`config.mk`:
```
export PLATFORM = ihp-sg13g2
export DESIGN_NAME = k12a_spi_multi_flat
export DESIGN_NICKNAME = d
export VERILOG_FILES = /design/src/rtl/k12a_spi_multi_if.sv /design/src/rtl/k12a_spi_multi.sv /design/src/flat_wrapper.sv
export SDC_FILE = /design/constraint.sdc
export NUM_CORES = 1
export LEC_CHECK = 0
export BUFFER_PORTS_ARGS = -buffer_cell sg13g2_buf_4
export CORE_MARGIN = 35
export CORE_UTILIZATION = 60
export DETAILED_ROUTE_END_ITERATION = 6
export PLACE_DENSITY = 0.82
export SYNTH_ARGS = -nofsm -noshare
export SYNTH_HDL_FRONTEND = slang
export SYNTH_SLANG_ARGS = --single-unit
export TNS_END_PERCENT = 30
```
`constraint.sdc`:
```
create_clock -name cpu_clock -period 1.65 [get_ports cpu_clock]
set_input_delay 0.165 -clock cpu_clock [delete_from_list [all_inputs] [get_ports cpu_clock]]
set_output_delay 0.165 -clock cpu_clock [all_outputs]
set_load 0.02 [all_outputs]
```
`src/rtl/k12a_spi_multi_if.sv`:
```
// CPU-side register bus of the multi-channel SPI master: strobes, address and both data directions.
interface k12a_spi_multi_if #(
    parameter int DATA_WIDTH = 8
);
    logic                  io_store;
    logic                  io_load;
    logic [1:0]            io_addr;
    logic [DATA_WIDTH-1:0] wdata;
    logic [DATA_WIDTH-1:0] rdata;

    modport master (output io_store, io_load, io_addr, wdata, input rdata);
    modport slave  (input io_store, io_load, io_addr, wdata, output rdata);
endinterface

```
`src/rtl/k12a_spi_multi.sv`:
```
// Multi-channel SPI master: one frame engine whose SCK/MOSI/MISO are routed to the channel chosen in CTRL.CH.
//
// state   | meaning
// S_IDLE  | waiting for a DATA write; sck at CPOL, mosi low
// S_SHIFT | frame in flight; divider paces 2*DATA_WIDTH SCK edges
// S_DONE  | one cycle: RX valid, DONE set, wake pulse if IE
module k12a_spi_multi #(
    parameter int CHANNELS   = 2,
    parameter int DATA_WIDTH = 8,
    parameter int DIV_WIDTH  = 8
) (
    input  logic                cpu_clock,
    input  logic                reset,
    k12a_spi_multi_if.slave     bus,
    output logic [CHANNELS-1:0] sck,
    output logic [CHANNELS-1:0] mosi,
    input  logic [CHANNELS-1:0] miso,
    output logic                busy,
    output logic                wake
);
    localparam int EW = $clog2(2 * DATA_WIDTH + 1);
    localparam logic [EW-1:0] LAST_EDGE = EW'(2 * DATA_WIDTH - 1);

    typedef enum logic [1:0] {S_IDLE, S_SHIFT, S_DONE} state_t;

    state_t                state_q, state_d;
    logic [7:0]            ctrl_q, ctrl_d;
    logic [DIV_WIDTH-1:0]  div_q, div_d;
    logic [DIV_WIDTH-1:0]  divcnt_q, divcnt_d;
    logic [EW-1:0]         edgecnt_q, edgecnt_d;
    logic                  phase_q, phase_d;
    logic [DATA_WIDTH-1:0] tx_q, tx_d;
    logic [DATA_WIDTH-1:0] rxsh_q, rxsh_d;
    logic [DATA_WIDTH-1:0] rx_q, rx_d;
    logic                  done_q, done_d;
    logic                  ovr_q, ovr_d;

    logic                  cpol, cpha, lsbf, ie;
    logic [3:0]            ch;
    logic                  ch_valid;
    logic                  sel_miso;
    logic                  tick;
    logic                  sample_now;
    logic [EW-1:0]         bit_idx;
    logic [DATA_WIDTH-1:0] tx_sh;
    logic                  tx_bit;
    logic [DATA_WIDTH-1:0] rxsh_nx;
    logic                  wr_data, wr_ctrl, wr_div, rd_status;

    assign cpol      = ctrl_q[0];
    assign cpha      = ctrl_q[1];
    assign lsbf      = ctrl_q[2];
    assign ie        = ctrl_q[3];
    assign ch        = ctrl_q[7:4];
    assign ch_valid  = ({1'b0, ch} < 5'(CHANNELS));

    assign busy      = (state_q != S_IDLE);
    assign wake      = (state_q == S_DONE) && ie;

    assign wr_data   = bus.io_store && (bus.io_addr == 2'd0);
    assign wr_ctrl   = bus.io_store && (bus.io_addr == 2'd1);
    assign wr_div    = bus.io_store && (bus.io_addr == 2'd2);
    assign rd_status = bus.io_load  && (bus.io_addr == 2'd3);

    assign tick       = (divcnt_q == div_q);
    // Odd-numbered edges (edgecnt even before the toggle) are leading edges.
    assign sample_now = tick && (~edgecnt_q[0] ^ cpha);

    // Bit being presented: CPHA=0 advances on trailing edges, CPHA=1 on leading edges.
    always_comb begin
        bit_idx = edgecnt_q >> 1;
        if (cpha) begin
            bit_idx = (edgecnt_q == '0) ? '0 : ((edgecnt_q - EW'(1)) >> 1);
        end
        tx_sh  = lsbf ? (tx_q >> bit_idx) : (tx_q << bit_idx);
        tx_bit = lsbf ? tx_sh[0] : tx_sh[DATA_WIDTH-1];
    end

    always_comb begin
        sel_miso = 1'b0;
        for (int i = 0; i < CHANNELS; i++) begin
            if (ch_valid && (ch == 4'(i))) begin
                sel_miso = miso[i];
            end
        end
        rxsh_nx = lsbf ? {sel_miso, rxsh_q[DATA_WIDTH-1:1]} : {rxsh_q[DATA_WIDTH-2:0], sel_miso};
    end

    always_comb begin
        for (int i = 0; i < CHANNELS; i++) begin
            sck[i]  = cpol;
            mosi[i] = 1'b0;
            if ((state_q == S_SHIFT) && ch_valid && (ch == 4'(i))) begin
                sck[i]  = cpol ^ phase_q;
                mosi[i] = tx_bit;
            end
        end
    end

    always_comb begin
        case (bus.io_addr)
            2'd0:    bus.rdata = rx_q;
            2'd1:    bus.rdata = DATA_WIDTH'(ctrl_q);
            2'd2:    bus.rdata = DATA_WIDTH'(div_q);
            default: bus.rdata = DATA_WIDTH'({ovr_q, done_q, busy});
        endcase
    end

    always_comb begin
        state_d   = state_q;
        ctrl_d    = ctrl_q;
        div_d     = div_q;
        divcnt_d  = divcnt_q;
        edgecnt_d = edgecnt_q;
        phase_d   = phase_q;
        tx_d      = tx_q;
        rxsh_d    = rxsh_q;
        rx_d      = rx_q;
        done_d    = done_q;
        ovr_d     = ovr_q;

        if (rd_status) begin
            done_d = 1'b0;
            ovr_d  = 1'b0;
        end

        case (state_q)
            S_IDLE: begin
                if (wr_ctrl) begin
                    ctrl_d = bus.wdata[7:0];
                end
                if (wr_div) begin
                    div_d = DIV_WIDTH'(bus.wdata);
                end
                if (wr_data) begin
                    state_d   = S_SHIFT;
                    tx_d      = bus.wdata;
                    rxsh_d    = '0;
                    divcnt_d  = '0;
                    edgecnt_d = '0;
                    phase_d   = 1'b0;
                end
            end
            S_SHIFT: begin
                if (wr_data) begin
                    ovr_d = 1'b1;
                end
                if (tick) begin
                    divcnt_d  = '0;
                    edgecnt_d = edgecnt_q + EW'(1);
                    phase_d   = ~phase_q;
                    if (sample_now) begin
                        rxsh_d = rxsh_nx;
                    end
                    if (edgecnt_q == LAST_EDGE) begin
                        state_d = S_DONE;
                        rx_d    = sample_now ? rxsh_nx : rxsh_q;
                        done_d  = 1'b1;
                    end
                end else begin
                    divcnt_d = divcnt_q + DIV_WIDTH'(1);
                end
            end
            S_DONE: begin
                if (wr_data) begin
                    ovr_d = 1'b1;
                end
                state_d = S_IDLE;
            end
            default: state_d = S_IDLE;
        endcase
    end

    always_ff @(posedge cpu_clock) begin
        if (reset) begin
            state_q   <= S_IDLE;
            ctrl_q    <= '0;
            div_q     <= '0;
            divcnt_q  <= '0;
            edgecnt_q <= '0;
            phase_q   <= 1'b0;
            tx_q      <= '0;
            rxsh_q    <= '0;
            rx_q      <= '0;
            done_q    <= 1'b0;
            ovr_q     <= 1'b0;
        end else begin
            state_q   <= state_d;
            ctrl_q    <= ctrl_d;
            div_q     <= div_d;
            divcnt_q  <= divcnt_d;
            edgecnt_q <= edgecnt_d;
            phase_q   <= phase_d;
            tx_q      <= tx_d;
            rxsh_q    <= rxsh_d;
            rx_q      <= rx_d;
            done_q    <= done_d;
            ovr_q     <= ovr_d;
        end
    end
endmodule

```
`src/flat_wrapper.sv`:
```
// flat-port wrapper written by rule: the top's interface ports become plain ports
module k12a_spi_multi_flat 
#(
    parameter int CHANNELS   = 2,
    parameter int DATA_WIDTH = 8,
    parameter int DIV_WIDTH  = 8
)
  (cpu_clock, reset, sck, mosi, miso, busy, wake, bus_io_store, bus_io_load, bus_io_addr, bus_wdata, bus_rdata);
  k12a_spi_multi_if #(.DATA_WIDTH(DATA_WIDTH)) bus_i ();
  input  logic cpu_clock;
  input  logic reset;
  output logic [CHANNELS-1:0] sck;
  output logic [CHANNELS-1:0] mosi;
  input  logic [CHANNELS-1:0] miso;
  output logic busy;
  output logic wake;
  input wire logic [$bits(bus_i.io_store)-1:0] bus_io_store;
  input wire logic [$bits(bus_i.io_load)-1:0] bus_io_load;
  input wire logic [$bits(bus_i.io_addr)-1:0] bus_io_addr;
  input wire logic [$bits(bus_i.wdata)-1:0] bus_wdata;
  output wire logic [$bits(bus_i.rdata)-1:0] bus_rdata;
  assign bus_i.io_store = bus_io_store;
  assign bus_i.io_load = bus_io_load;
  assign bus_i.io_addr = bus_io_addr;
  assign bus_i.wdata = bus_wdata;
  assign bus_rdata = bus_i.rdata;
  k12a_spi_multi #(.CHANNELS(CHANNELS), .DATA_WIDTH(DATA_WIDTH), .DIV_WIDTH(DIV_WIDTH)) u_core (.cpu_clock(cpu_clock), .reset(reset), .bus(bus_i), .sck(sck), .mosi(mosi), .miso(miso), .busy(busy), .wake(wake));
endmodule
```
Word level (Yosys, flattened, before mapping)
Cells that the tools add are included.
Widths: inputs -> output; s select.
- add/sub/neg operators: 3
- $lt $le $gt $ge: 1
- equality and inequality tests: 11
- shifts and indexed selects: 2
- mux-type cells: 35
- bitwise operators: 4
- reduce and logical (&&, ||, !) cells: 25
- operator list (cell ; number):
    $mux 8 ; 6
    $pmux 8 s2 ; 2
    $pmux 8 s3 ; 1
    $mux 1 ; 16
    $logic_and 1x1->1 ; 11
    $mux 5 ; 2
    $pmux 5 s2 ; 1
    $reduce_and 3->1 ; 3
    $add 8x1->8 const B ; 1
    $eq 8x8->1 ; 1
    $mux 4 ; 2
    $reduce_and 2->1 ; 4
    $shl 8x5->8 ; 1
    $shr 8x5->8 ; 1
    $eq 2x2->1 const B ; 3
    $mux 2 ; 3
    $add 5x1->5 const B ; 1
    $eq 5x4->1 const B ; 1
    $logic_not 5->1 ; 1
    $sub 5x1->5 const B ; 1
    $eq 2x1->1 const B ; 2
    $eq 4x1->1 const B ; 1
    $logic_not 2->1 ; 2
    $logic_not 4->1 ; 1
    9 further kinds ; 13
- register bits: 58
- bits of input ports: 16
- output and inout port bits: 14
- word-level logic and storage cells: 92

Logic depth before layout (Yosys ltp)
Gate-level depths: netlist of the first run.
- depth in word-level cells: 8
- depth in mapped cells: 9
- gate-level depth less buffers: 6

Least setup slack after synthesis of the first run
OpenSTA, ideal clock, no wires.
- path kind: flip-flop to output port
- from: reg u_core.ctrl_q[1]
- to: out mosi[0]
- arrival: 1154 ps
- data required time: 1485 ps
- slack: 331 ps
- cell stages (with the launch flop): 8
- buffers on the path: 1
- path through: dfrbpq_1 > nor2b_1 > buf_2 > and4_1 > nor2_1 > nor4_1 > a221oi_1 > nor3_1
- longest elaborated chain between the ends: 5
- elaborated cells on any way between the ends: 6
- those cells by class: shift: 2; mux: 4
- RTL lines (item ; RTL line ; RTL):
    start, declared ; k12a_spi_multi.sv:27 ; logic [7:0] ctrl_q, ctrl_d;
    start signal, assigned ; k12a_spi_multi.sv:189 ; ctrl_q <= ctrl_d;
    $mux 4 (*) ; k12a_spi_multi.sv:72 ; if (cpha) begin
    $shl 8x5->8 or $shr 8x5->8 (tied branches) ; k12a_spi_multi.sv:75 ; tx_sh = lsbf ? (tx_q >> bit_idx) : (tx_q << bit_idx);
    $mux 8 (*) ; k12a_spi_multi.sv:75 ;
    $mux 1 (*) ; k12a_spi_multi.sv:76 ; tx_bit = lsbf ? tx_sh[0] : tx_sh[DATA_WIDTH-1];
    $mux 1 (*) ; k12a_spi_multi.sv:93 ; if ((state_q == S_SHIFT) && ch_valid && (ch == 4'(i))) begin
    end, declared ; flat_wrapper.sv:13 ; output logic [CHANNELS-1:0] mosi;
Every way passes the cells marked *; elsewhere a longest branch is shown, timed or not.

Final worst setup path of the first run
- from: reg u_core.edgecnt_q[0]
- to: out mosi[0]
- longest elaborated chain between the ends: 7
- elaborated cells on any way between the ends: 9
- those cells by class: add/sub: 1; shift: 2; mux: 5; reduce/logical: 1
- RTL lines (item ; RTL line ; RTL):
    start, declared ; k12a_spi_multi.sv:30 ; logic [EW-1:0] edgecnt_q, edgecnt_d;
    start signal, assigned ; k12a_spi_multi.sv:192 ; edgecnt_q <= edgecnt_d;
    $sub 5x1->5 or $logic_not 5->1 (tied branches) ; k12a_spi_multi.sv:73 ; bit_idx = (edgecnt_q == '0) ? '0 : ((edgecnt_q - EW'(1)) >> 1);
    $mux 4 (*) ; k12a_spi_multi.sv:73 ;
    $mux 4 (*) ; k12a_spi_multi.sv:72 ;
    $shl 8x5->8 or $shr 8x5->8 (tied branches) ; k12a_spi_multi.sv:75 ;
    $mux 8 (*) ; k12a_spi_multi.sv:75 ;
    $mux 1 (*) ; k12a_spi_multi.sv:76 ;
    $mux 1 (*) ; k12a_spi_multi.sv:93 ;
Marked as above.

==> results of run 1 <==
==> metrics by stage <==
step                instances  setup TNS [ns]
floorplan                 491               0
global placement          525               0
detailed placement        525               0
CTS                       557          -0.236
global route              572          -0.498
finish                    572          -0.312
==> synth_stat cells (4+ instances only) <==
library cell and n:
a21o_1 4, nand4_1 4, dfrbpq_1 58, nand3b_1 11, inv_1 14, a21oi_1 50, a22oi_1 6, buf_4 8
buf_2 6, xnor2_1 12, nor2b_1 18, nand2_1 75, mux2_1 7, buf_1 15, a221oi_1 4, o21ai_1 43
and2_1 17, nor4_1 6, or4_1 5, nor2_1 20, nor3_1 7, nand3_1 16
==> area by class of cell <==
cell class | count | area [um^2] | area share, %
Multi-Input combinational cell | 329 | 3310 | 41.1
Sequential cell | 58 | 2850 | 35.3
Timing Repair Buffer | 90 | 980 | 12.2
Inverter | 14 | 78.0 | 0.968
Tie cell | 58 | 421 | 5.22
Clock inverter | 6 | 32.7 | 0.405
Clock buffer | 17 | 392 | 4.86
==> report_power, final <==
part | switching (mW) | internal (mW)
registers | 0.0242 | 1.95
clock network | 0.411 | 0.740
logic | 0.207 | 0.133
total | 0.642 | 2.82
==> worst max-delay path, delay by kind of cell, from the launching register on <==
kind / cells / cell delay, ns
flops: 1 / 0.19
buf+inv: 3 / 0.29
compound gates: 2 / 0.26
simple gates: 4 / 0.57
==> logic make-up after synthesis <==
logic type	count (synthesis)	share of synthesized area [%]
xor+xnor	12	2.67
simple gates	196	26.9
compound gates	110	16.2
flops	58	43.5
mux	11	4.00
buf+inv	46	6.53
other cells	1	0.111
==> timing repair <==
| item | 4_1_cts | 5_1_grt |
|---|---|---|
| gates resized for setup | 12 | 6 |
| pin swaps | 7 | 5 |
| hold buffers | 1 | 7 |
| endpoints found under the hold margin | 3 | 9 |
| setup buffers | 8 | 8 |
| endpoints found under the setup margin | 2 | 20 |
==> path summary, 6_finish.rpt <==
| kind | from | endpoint | slack [ns] | depth (start not counted) |
|---|---|---|---|---|
| max | u_core.edgecnt_q[0] | mosi[0] | -0.16 | 9 |
| min | bus_wdata[5] | u_core.ctrl_q[5] | 0.03 | 3 |
| max reg2reg | u_core.divcnt_q[4] | u_core.rx_q[6] | 0.14 | 8 |
| min reg2reg | u_core.done_q | u_core.done_q | 0.30 | 2 |
==> layer usage <==
metal	vias up	wire [um]
Metal1	1767	-
Metal2	1621	7490
Metal4	2	911
Metal5	-	16
Metal3	142	6180
==> sequential cells by signal, indices dropped and copies added (netlist names) <==
signal            count
u_core.phase_q        1
u_core.tx_q           8
u_core.edgecnt_q      5
u_core.ovr_q          1
u_core.state_q        2
u_core.ctrl_q         8
u_core.rxsh_q         8
u_core.done_q         1
u_core.rx_q           8
u_core.divcnt_q       8
u_core.div_q          8
==> impl_metrics.ini, run 1 <==
[status]
status = complete, but fails checks
violations = max-fanout violations, negative setup slack

[clocking]
cts_buffer_depth = 2
clock_sinks = 58
cts_tree = built
htree_num_levels = 4
cts.clk_slew.worst_paths_ns = 0.03
insertion_delay_ns = 0.33
cts_inserted_buffers = 17
clock-root-buffer = buf_4

[yosys]
synth_top_cell_area_share_pct = 43.5
synth_cells = 434
synth_seq_cells = 58
ys_top_cells_by_area = dfrbpq_1 (44%), nand2_1 (8.3%), a21oi_1 (6.9%)
synthDistinctLibCells = 37
yosysTopAreaCell = dfrbpq_1
ys.flop_type = dfrbpq_1
seq_area_frac_synth_pct = 43.5
yosysWarnings = 1
syn_area_per_cell_um2 = 15.1
synthesis.area_um2 = 6530

[placement]
hpwl_mm = 11.3
port-buffer-count = 29
pre_cts_slack_ns = 0.0674
place_area_um2 = 7290
gp_congestion = 0.519

[worst_setup_path]
cp_max_fo = 5
path_cells = nand2b_2, buf_2, or3_1, buf_1, a221oi_1, o21ai_1, nor4_2, nor3_1, buf_4
worst_ep_required_time_ns = 1.48
startpoint_type = register
crit_slowest_cell = or3_1
end_kind = primary output
critPathArrivalTime_ns = 1.64
critPathKind = register to primary output
max_stage_delay_ns = 0.20

[final_layout]
drive_above_1_share_pct = 14.0
fillers = 444
final_common_cell = nand2_1
layout_common_cells = nand2_1 (74), tiehi (58), dfrbpq_1 (54), a21oi_1 (50), buf_1 (45)
postLayoutCellArea_um2 = 8060
nets = 584
n_antenna_cell = 0
finish.utilization_pct = 78.7
syn_to_final_growth_pct = 23.4

[die]
core-area_um2 = 10200
dieArea_um2 = 30400
io_pins = 30
dieWidth_um = 174
rows = 26
tap_cells = 0
initial_core_util_pct = 63.8
die_y_um = 174

[sta]
slew_viol_final = 0
rsz0062_at_grt = true
setup_violations = 2
whs_ns = 0.0286
drv_fanout = 1
clock_skew_ns = 0.00277
worstMarginPinSlew_ns = 0.340
hold_violations = 0
max_freq_mhz = 553
fin_ws_ns = -0.160
finalCriticalPeriod_ns = 1.81
timing.slew.headroom_pct = 86.4
period_share_pct = 110

[grt]
grt_start_max_net_pins = 17
globalRoute.busiestLayer = Metal2
metal3_usage_pct = 10.1
first_global_vias = 3399
antenna_found_initial = 0
grtUsageTotal_pct = 6.42
gr-total-overflow = 0
use_metal4_pct = 0.114
grt_util_metal2_pct = 16.1
grt_pass1_wl_mm = 22.5

[detailed_routing]
postRouteWirelength_mm = 14.6
drc_errors = 0
wire_per_inst_um = 25.5
dr_total_vias = 3532
via_per_inst = 6.17
dr.first_iter.drc_count = 280
ant_nets = 0
detail_route.first_pass.iterations = 4

[power]
power_mw = 3.46
leakagePower_nw = 182
ir_worst_vdd_uv = 5770
power_density_nw_per_um2 = 430

[run]
maxCapViolCount = 0

[worst_hold_path]
hp-class = input pin to register
No activity file was read; power rests on OpenSTA's default activity.
==> run 2: changes to the inputs <==
--- a/config.mk
+++ b/config.mk
@@ -10,6 +10,7 @@
 export CORE_UTILIZATION = 60
 export DETAILED_ROUTE_END_ITERATION = 6
 export PLACE_DENSITY = 0.82
+export REMOVE_ABC_BUFFERS = 1
 export SYNTH_ARGS = -nofsm -noshare
 export SYNTH_HDL_FRONTEND = slang
 export SYNTH_SLANG_ARGS = --single-unit
==> impl_metrics.ini, run 2 (synthesis gave the netlist of run 1 again) <==
[status]
status = complete, but fails checks
violations = max-fanout violations, negative setup slack

[placement]
pre_cts_slack_ns = 0.132
hpwl_mm = 10.9
port-buffer-count = 29
post-place-cells = 523
gp_congestion = 0.507

[grt]
grtUsageTotal_pct = 6.18
grt_start_max_net_pins = 17
antenna_found_initial = 0
first_global_vias = 3299
grt_pass1_wl_mm = 21.7
gr-total-overflow = 0

[die]
tap_cells = 0
die_y_um = 174
initial_core_util_pct = 63.8
io_pins = 30
rows = 26
dieArea_um2 = 30400
dieWidth_um = 174
core-area_um2 = 10200

[sta]
fin_ws_ns = -0.128
period_share_pct = 108
drv_fanout = 1
timing.slew.headroom_pct = 85.1
slew_viol_final = 0
worstMarginPinSlew_ns = 0.374
finalCriticalPeriod_ns = 1.78
setup_violations = 2
whs_ns = 0.0166
clock_skew_ns = 0.00748
max_freq_mhz = 562
rsz0062_at_grt = true
hold_violations = 0

[power]
p_seq_share_pct = 57.0
switchingPower_uw = 637
switching_share_pct = 18.4
leakagePower_nw = 191
p_clk_share_pct = 33.3
power_density_nw_per_um2 = 435
ir_worst_vdd_uv = 6180
combPwrFrac_pct = 9.7
p_int_mw = 2.83

[run]
maxCapViolCount = 0

[final_layout]
n_antenna_cell = 0
fillers = 441
nets = 576
drive_above_1_share_pct = 14.2
stdcell_count = 564
final_common_cell = nand2_1
layout_common_cells = nand2_1 (75), tiehi (58), dfrbpq_1 (54), a21oi_1 (50), o21ai_1 (43)
syn_to_final_growth_pct = 21.8

[worst_setup_path]
worst_ep_required_time_ns = 1.48
path_cells = nand2b_2, buf_2, or3_1, buf_1, a221oi_1, o21ai_1, nor4_2, nor3_1, buf_4
critPathKind = register to primary output
end_kind = primary output
r2r_slack_ns = 0.14
timing.rr.end = u_core.divcnt_q[4]
critPathArrivalTime_ns = 1.61
max_stage_delay_ns = 0.19
worst-path-buf-inv = 3
reg2reg_from = u_core.divcnt_q[3]
cp_max_fo = 5
crit_slowest_cell = dfrbpq_2
startpoint_type = register
cp_top_family = simple AND/OR/NAND/NOR gates
worst_r2r_path_depth = 7

[clocking]
insertion_delay_ns = 0.33
cts_buffer_depth = 2
clock_sinks = 58
cts.clk_slew.worst_paths_ns = 0.03
clock-root-buffer = buf_4
cts_inserted_buffers = 17
htree_num_levels = 4
cts_tree = built

[detailed_routing]
dr_total_vias = 3494
metal3_length_mm = 6.05
postRouteWirelength_mm = 14.1
detail_route.first_pass.iterations = 5
drc_errors = 0
dr.first_iter.drc_count = 237
ant_nets = 0
via_per_inst = 6.20
wire_per_inst_um = 25.1
wl_metal2_mm = 7.22
wl_metal4_um = 790

[worst_hold_path]
hp-class = input pin to register
holdPathEnd = u_core.ctrl_q[6]
hold_depth = 3
hp-start = bus_wdata[6]
## run 2: cell type report
class                           instances  area, um^2  area share (%)
Clock inverter                          6        32.7           0.411
Sequential cell                        58        2850            35.8
Timing Repair Buffer                   82         871            10.9
Inverter                               14        79.8            1.00
Clock buffer                           17         392            4.93
Tie cell                               58         421            5.29
Multi-Input combinational cell        329        3310            41.6
## run 2: timing repair
| action | CTS | global route |
|---|---|---|
| cloned | 0 | 0 |
| pin swaps | 4 | 5 |
| resized for setup | 11 | 7 |
| setup buffers | 10 | 4 |
| hold buffers | 0 | 4 |
| endpoints found under the setup margin | 2 | 2 |
| hold endpoints to repair | 0 | 4 |
## run 2: metal layers
| layer | track usage [%] | part of all wire (%) | vias to the layer above |
|---|---|---|---|
| Metal1 | - | - | 1740 |
| Metal2 | 15.5 | 51 | 1590 |
| Metal3 | 9.66 | 43 | 151 |
| Metal4 | 0.171 | 5.6 | 13 |
| Metal5 | 0 | 0.51 | - |
## run 2: worst max path at each step
stage / slack, ns / to / start / cells after the start
final: -0.13 / mosi[1] / u_core.edgecnt_q[0] / 9
after global routing: -0.22 / mosi[1] / u_core.edgecnt_q[0] / 9
after CTS: -0.1 / mosi[1] / u_core.edgecnt_q[0] / 8
after detailed placement: 0.13 / mosi[1] / u_core.edgecnt_q[0] / 8
after global placement: 0.20 / mosi[1] / u_core.ctrl_q[1] / 7
after floorplan: -0.06 / u_core.rxsh_q[2] / u_core.divcnt_q[0] / 6
## run 2: stage by stage
step	util, %	setup TNS, ns	total power, mW	instance area (um^2)
global route	77.7	-0.430	3.57	7950
detailed placement	71.2	0	2.30	7290
finish	77.7	-0.240	3.46	7950
CTS	76.5	-0.189	3.46	7830
floorplan	-	-0.0552	2.17	6600
global placement	71.2	0	2.29	7290
## run 2: power by group through the flow
| stage | combinational, mW | clock [mW] | sequential [mW] |
|---|---|---|---|
| final | 0.335 | 1.15 | 1.97 |
| after global routing | 0.367 | 1.23 | 1.97 |
| after CTS | 0.319 | 1.17 | 1.97 |
| after detailed placement | 0.310 | 0 | 1.99 |
| after global placement | 0.303 | 0 | 1.99 |
| after floorplan | 0.186 | 0 | 1.98 |
## run 2: worst reg2reg max path, stage by stage, from the launching register on
cell and delay (ns):
dfrbpq_1 0.22, xnor2_1 0.11, nand4_1 0.19, o21ai_1 0.33, buf_1 0.22, inv_1 0.14
a22oi_1 0.11, nor2_1 0.05
==> run 3: changes to the inputs <==
--- a/config.mk
+++ b/config.mk
@@ -7,9 +7,8 @@
 export LEC_CHECK = 0
 export BUFFER_PORTS_ARGS = -buffer_cell sg13g2_buf_4
 export CORE_MARGIN = 35
-export CORE_UTILIZATION = 60
+export CORE_UTILIZATION = 30
 export DETAILED_ROUTE_END_ITERATION = 6
-export PLACE_DENSITY = 0.82
 export REMOVE_ABC_BUFFERS = 1
 export SYNTH_ARGS = -nofsm -noshare
 export SYNTH_HDL_FRONTEND = slang
==> impl_metrics.ini, run 3 (synthesis gave the netlist of run 1 again) <==
[status]
status = complete, but fails checks
violations = max-fanout violations, negative setup slack

[sta]
rsz0062_at_grt = true
slew_viol_final = 0
worstMarginPinSlew_ns = 0.326
clock_skew_ns = 0.0102
timing.slew.headroom_pct = 87.0
drv_fanout = 1
whs_ns = 0.0364
setup_violations = 2
finalCriticalPeriod_ns = 1.70
fin_ws_ns = -0.0452
period_share_pct = 103
hold_violations = 0
max_freq_mhz = 590

[power]
p_clk_share_pct = 46.6
switchingPower_uw = 779
p_int_mw = 3.54
p_seq_share_pct = 45.7
ir_worst_vdd_uv = 10200
power_density_nw_per_um2 = 519
switching_share_pct = 18.0
leakagePower_nw = 848
combPwrFrac_pct = 7.7

[placement]
port-buffer-count = 29
post-place-cells = 529
gp_congestion = 0.491
hpwl_mm = 11.6

[die]
io_pins = 30
dieWidth_um = 218
dieArea_um2 = 47300
initial_core_util_pct = 30.9
rows = 38
die_y_um = 218
tap_cells = 0
core-area_um2 = 21200

[run]
maxCapViolCount = 0

[grt]
gr-total-overflow = 0
grtUsageTotal_pct = 4.19
grt_start_max_net_pins = 17
grt_pass1_wl_mm = 22.7
antenna_found_initial = 0
first_global_vias = 3405

[final_layout]
finish.utilization_pct = 39.3
n_antenna_cell = 0
layout_common_cells = nand2_1 (75), tiehi (58), dfrbpq_1 (52), a21oi_1 (50), o21ai_1 (43)
drive_above_1_share_pct = 15.6
stdcell_count = 564
fillers = 1338
syn_to_final_growth_pct = 27.3
nets = 576
final_common_cell = nand2_1

[detailed_routing]
drc_errors = 0
dr.first_iter.drc_count = 223
detail_route.first_pass.iterations = 6
via_per_inst = 6.07
dr_total_vias = 3423
postRouteWirelength_mm = 14.7
wire_per_inst_um = 26.1
ant_nets = 0

[worst_setup_path]
critPathArrivalTime_ns = 1.53
worst_ep_required_time_ns = 1.48
startpoint_type = register
cp_max_fo = 6
end_kind = primary output
critPathKind = register to primary output

[clocking]
clock-root-buffer = buf_8
cts_buffer_depth = 2
cts_inserted_buffers = 17
ctsHoldBuffers = 0
htree_num_levels = 4
cts.clk_slew.worst_paths_ns = 0.03
insertion_delay_ns = 0.30
cts_tree = built
clock_sinks = 58

[worst_hold_path]
hp-class = input pin to register
## run 3: area by class of cell
cell class	instances	area, um^2	share of cell area (%)
clock inverter	6	32.7	0.393
timing repair buffer	82	865	10.4
clock buffer	17	749	9.01
tie	58	421	5.06
sequential	58	2850	34.3
multi-input combinational	329	3320	39.9
inverter	14	78.0	0.938
## run 3: path summary, 6_finish.rpt
path / startpoint / endpoint / slack [ns] / depth (start not counted)
setup / recovery: u_core.edgecnt_q[0] / mosi[0] / -0.05 / 9
hold / removal: reset / u_core.ctrl_q[7] / 0.04 / 2
setup reg to reg: u_core.div_q[4] / u_core.rx_q[4] / 0.14 / 9
hold reg to reg: u_core.rx_q[0] / u_core.rx_q[0] / 0.30 / 2
## run 3: worst max-delay path, stage by stage (launching register included)
cell	delay, ns
dfrbpq_2	0.18
nand2b_2	0.14
or3_1	0.21
buf_1	0.09
a21o_1	0.11
a21o_1	0.12
a221oi_1	0.15
buf_2	0.12
nor3_2	0.03
buf_4	0.09
## run 3: stage by stage
stage                     setup WS (ns)  TNS, ns  area (um^2)  total power, mW
after global placement            0.141        0         7320             2.30
after CTS                       -0.0924   -0.182         8260             4.34
after detailed placement         0.0718        0         7320             2.31
final                           -0.0452  -0.0898         8320             4.32
after floorplan                 -0.0552  -0.0552         6600             2.17
after global routing             -0.171   -0.340         8320             4.44
## run 3: metal layers
metal / share of wire (%) / vias up / track usage [%] / wire [um]
Metal5: 0 / - / 0 / 0
Metal4: 3.8 / 0 / 0.198 / 564
Metal3: 41 / 94 / 6.22 / 6040
Metal2: 55 / 1576 / 10.8 / 8120
Metal1: - / 1753 / - / -
## run 3: repair_timing
item	CTS	global route
pin swaps	10	7
setup endpoints to repair	2	11
setup buffers	11	1
resized for setup	17	9
cloned	0	0
## run 3: power by group through the flow
stage	combinational [mW]	clock [mW]	sequential [mW]
finish	0.331	2.01	1.97
global placement	0.307	0	1.99
CTS	0.323	2.04	1.97
global route	0.366	2.10	1.98
detailed placement	0.313	0	1.99
floorplan	0.186	0	1.98
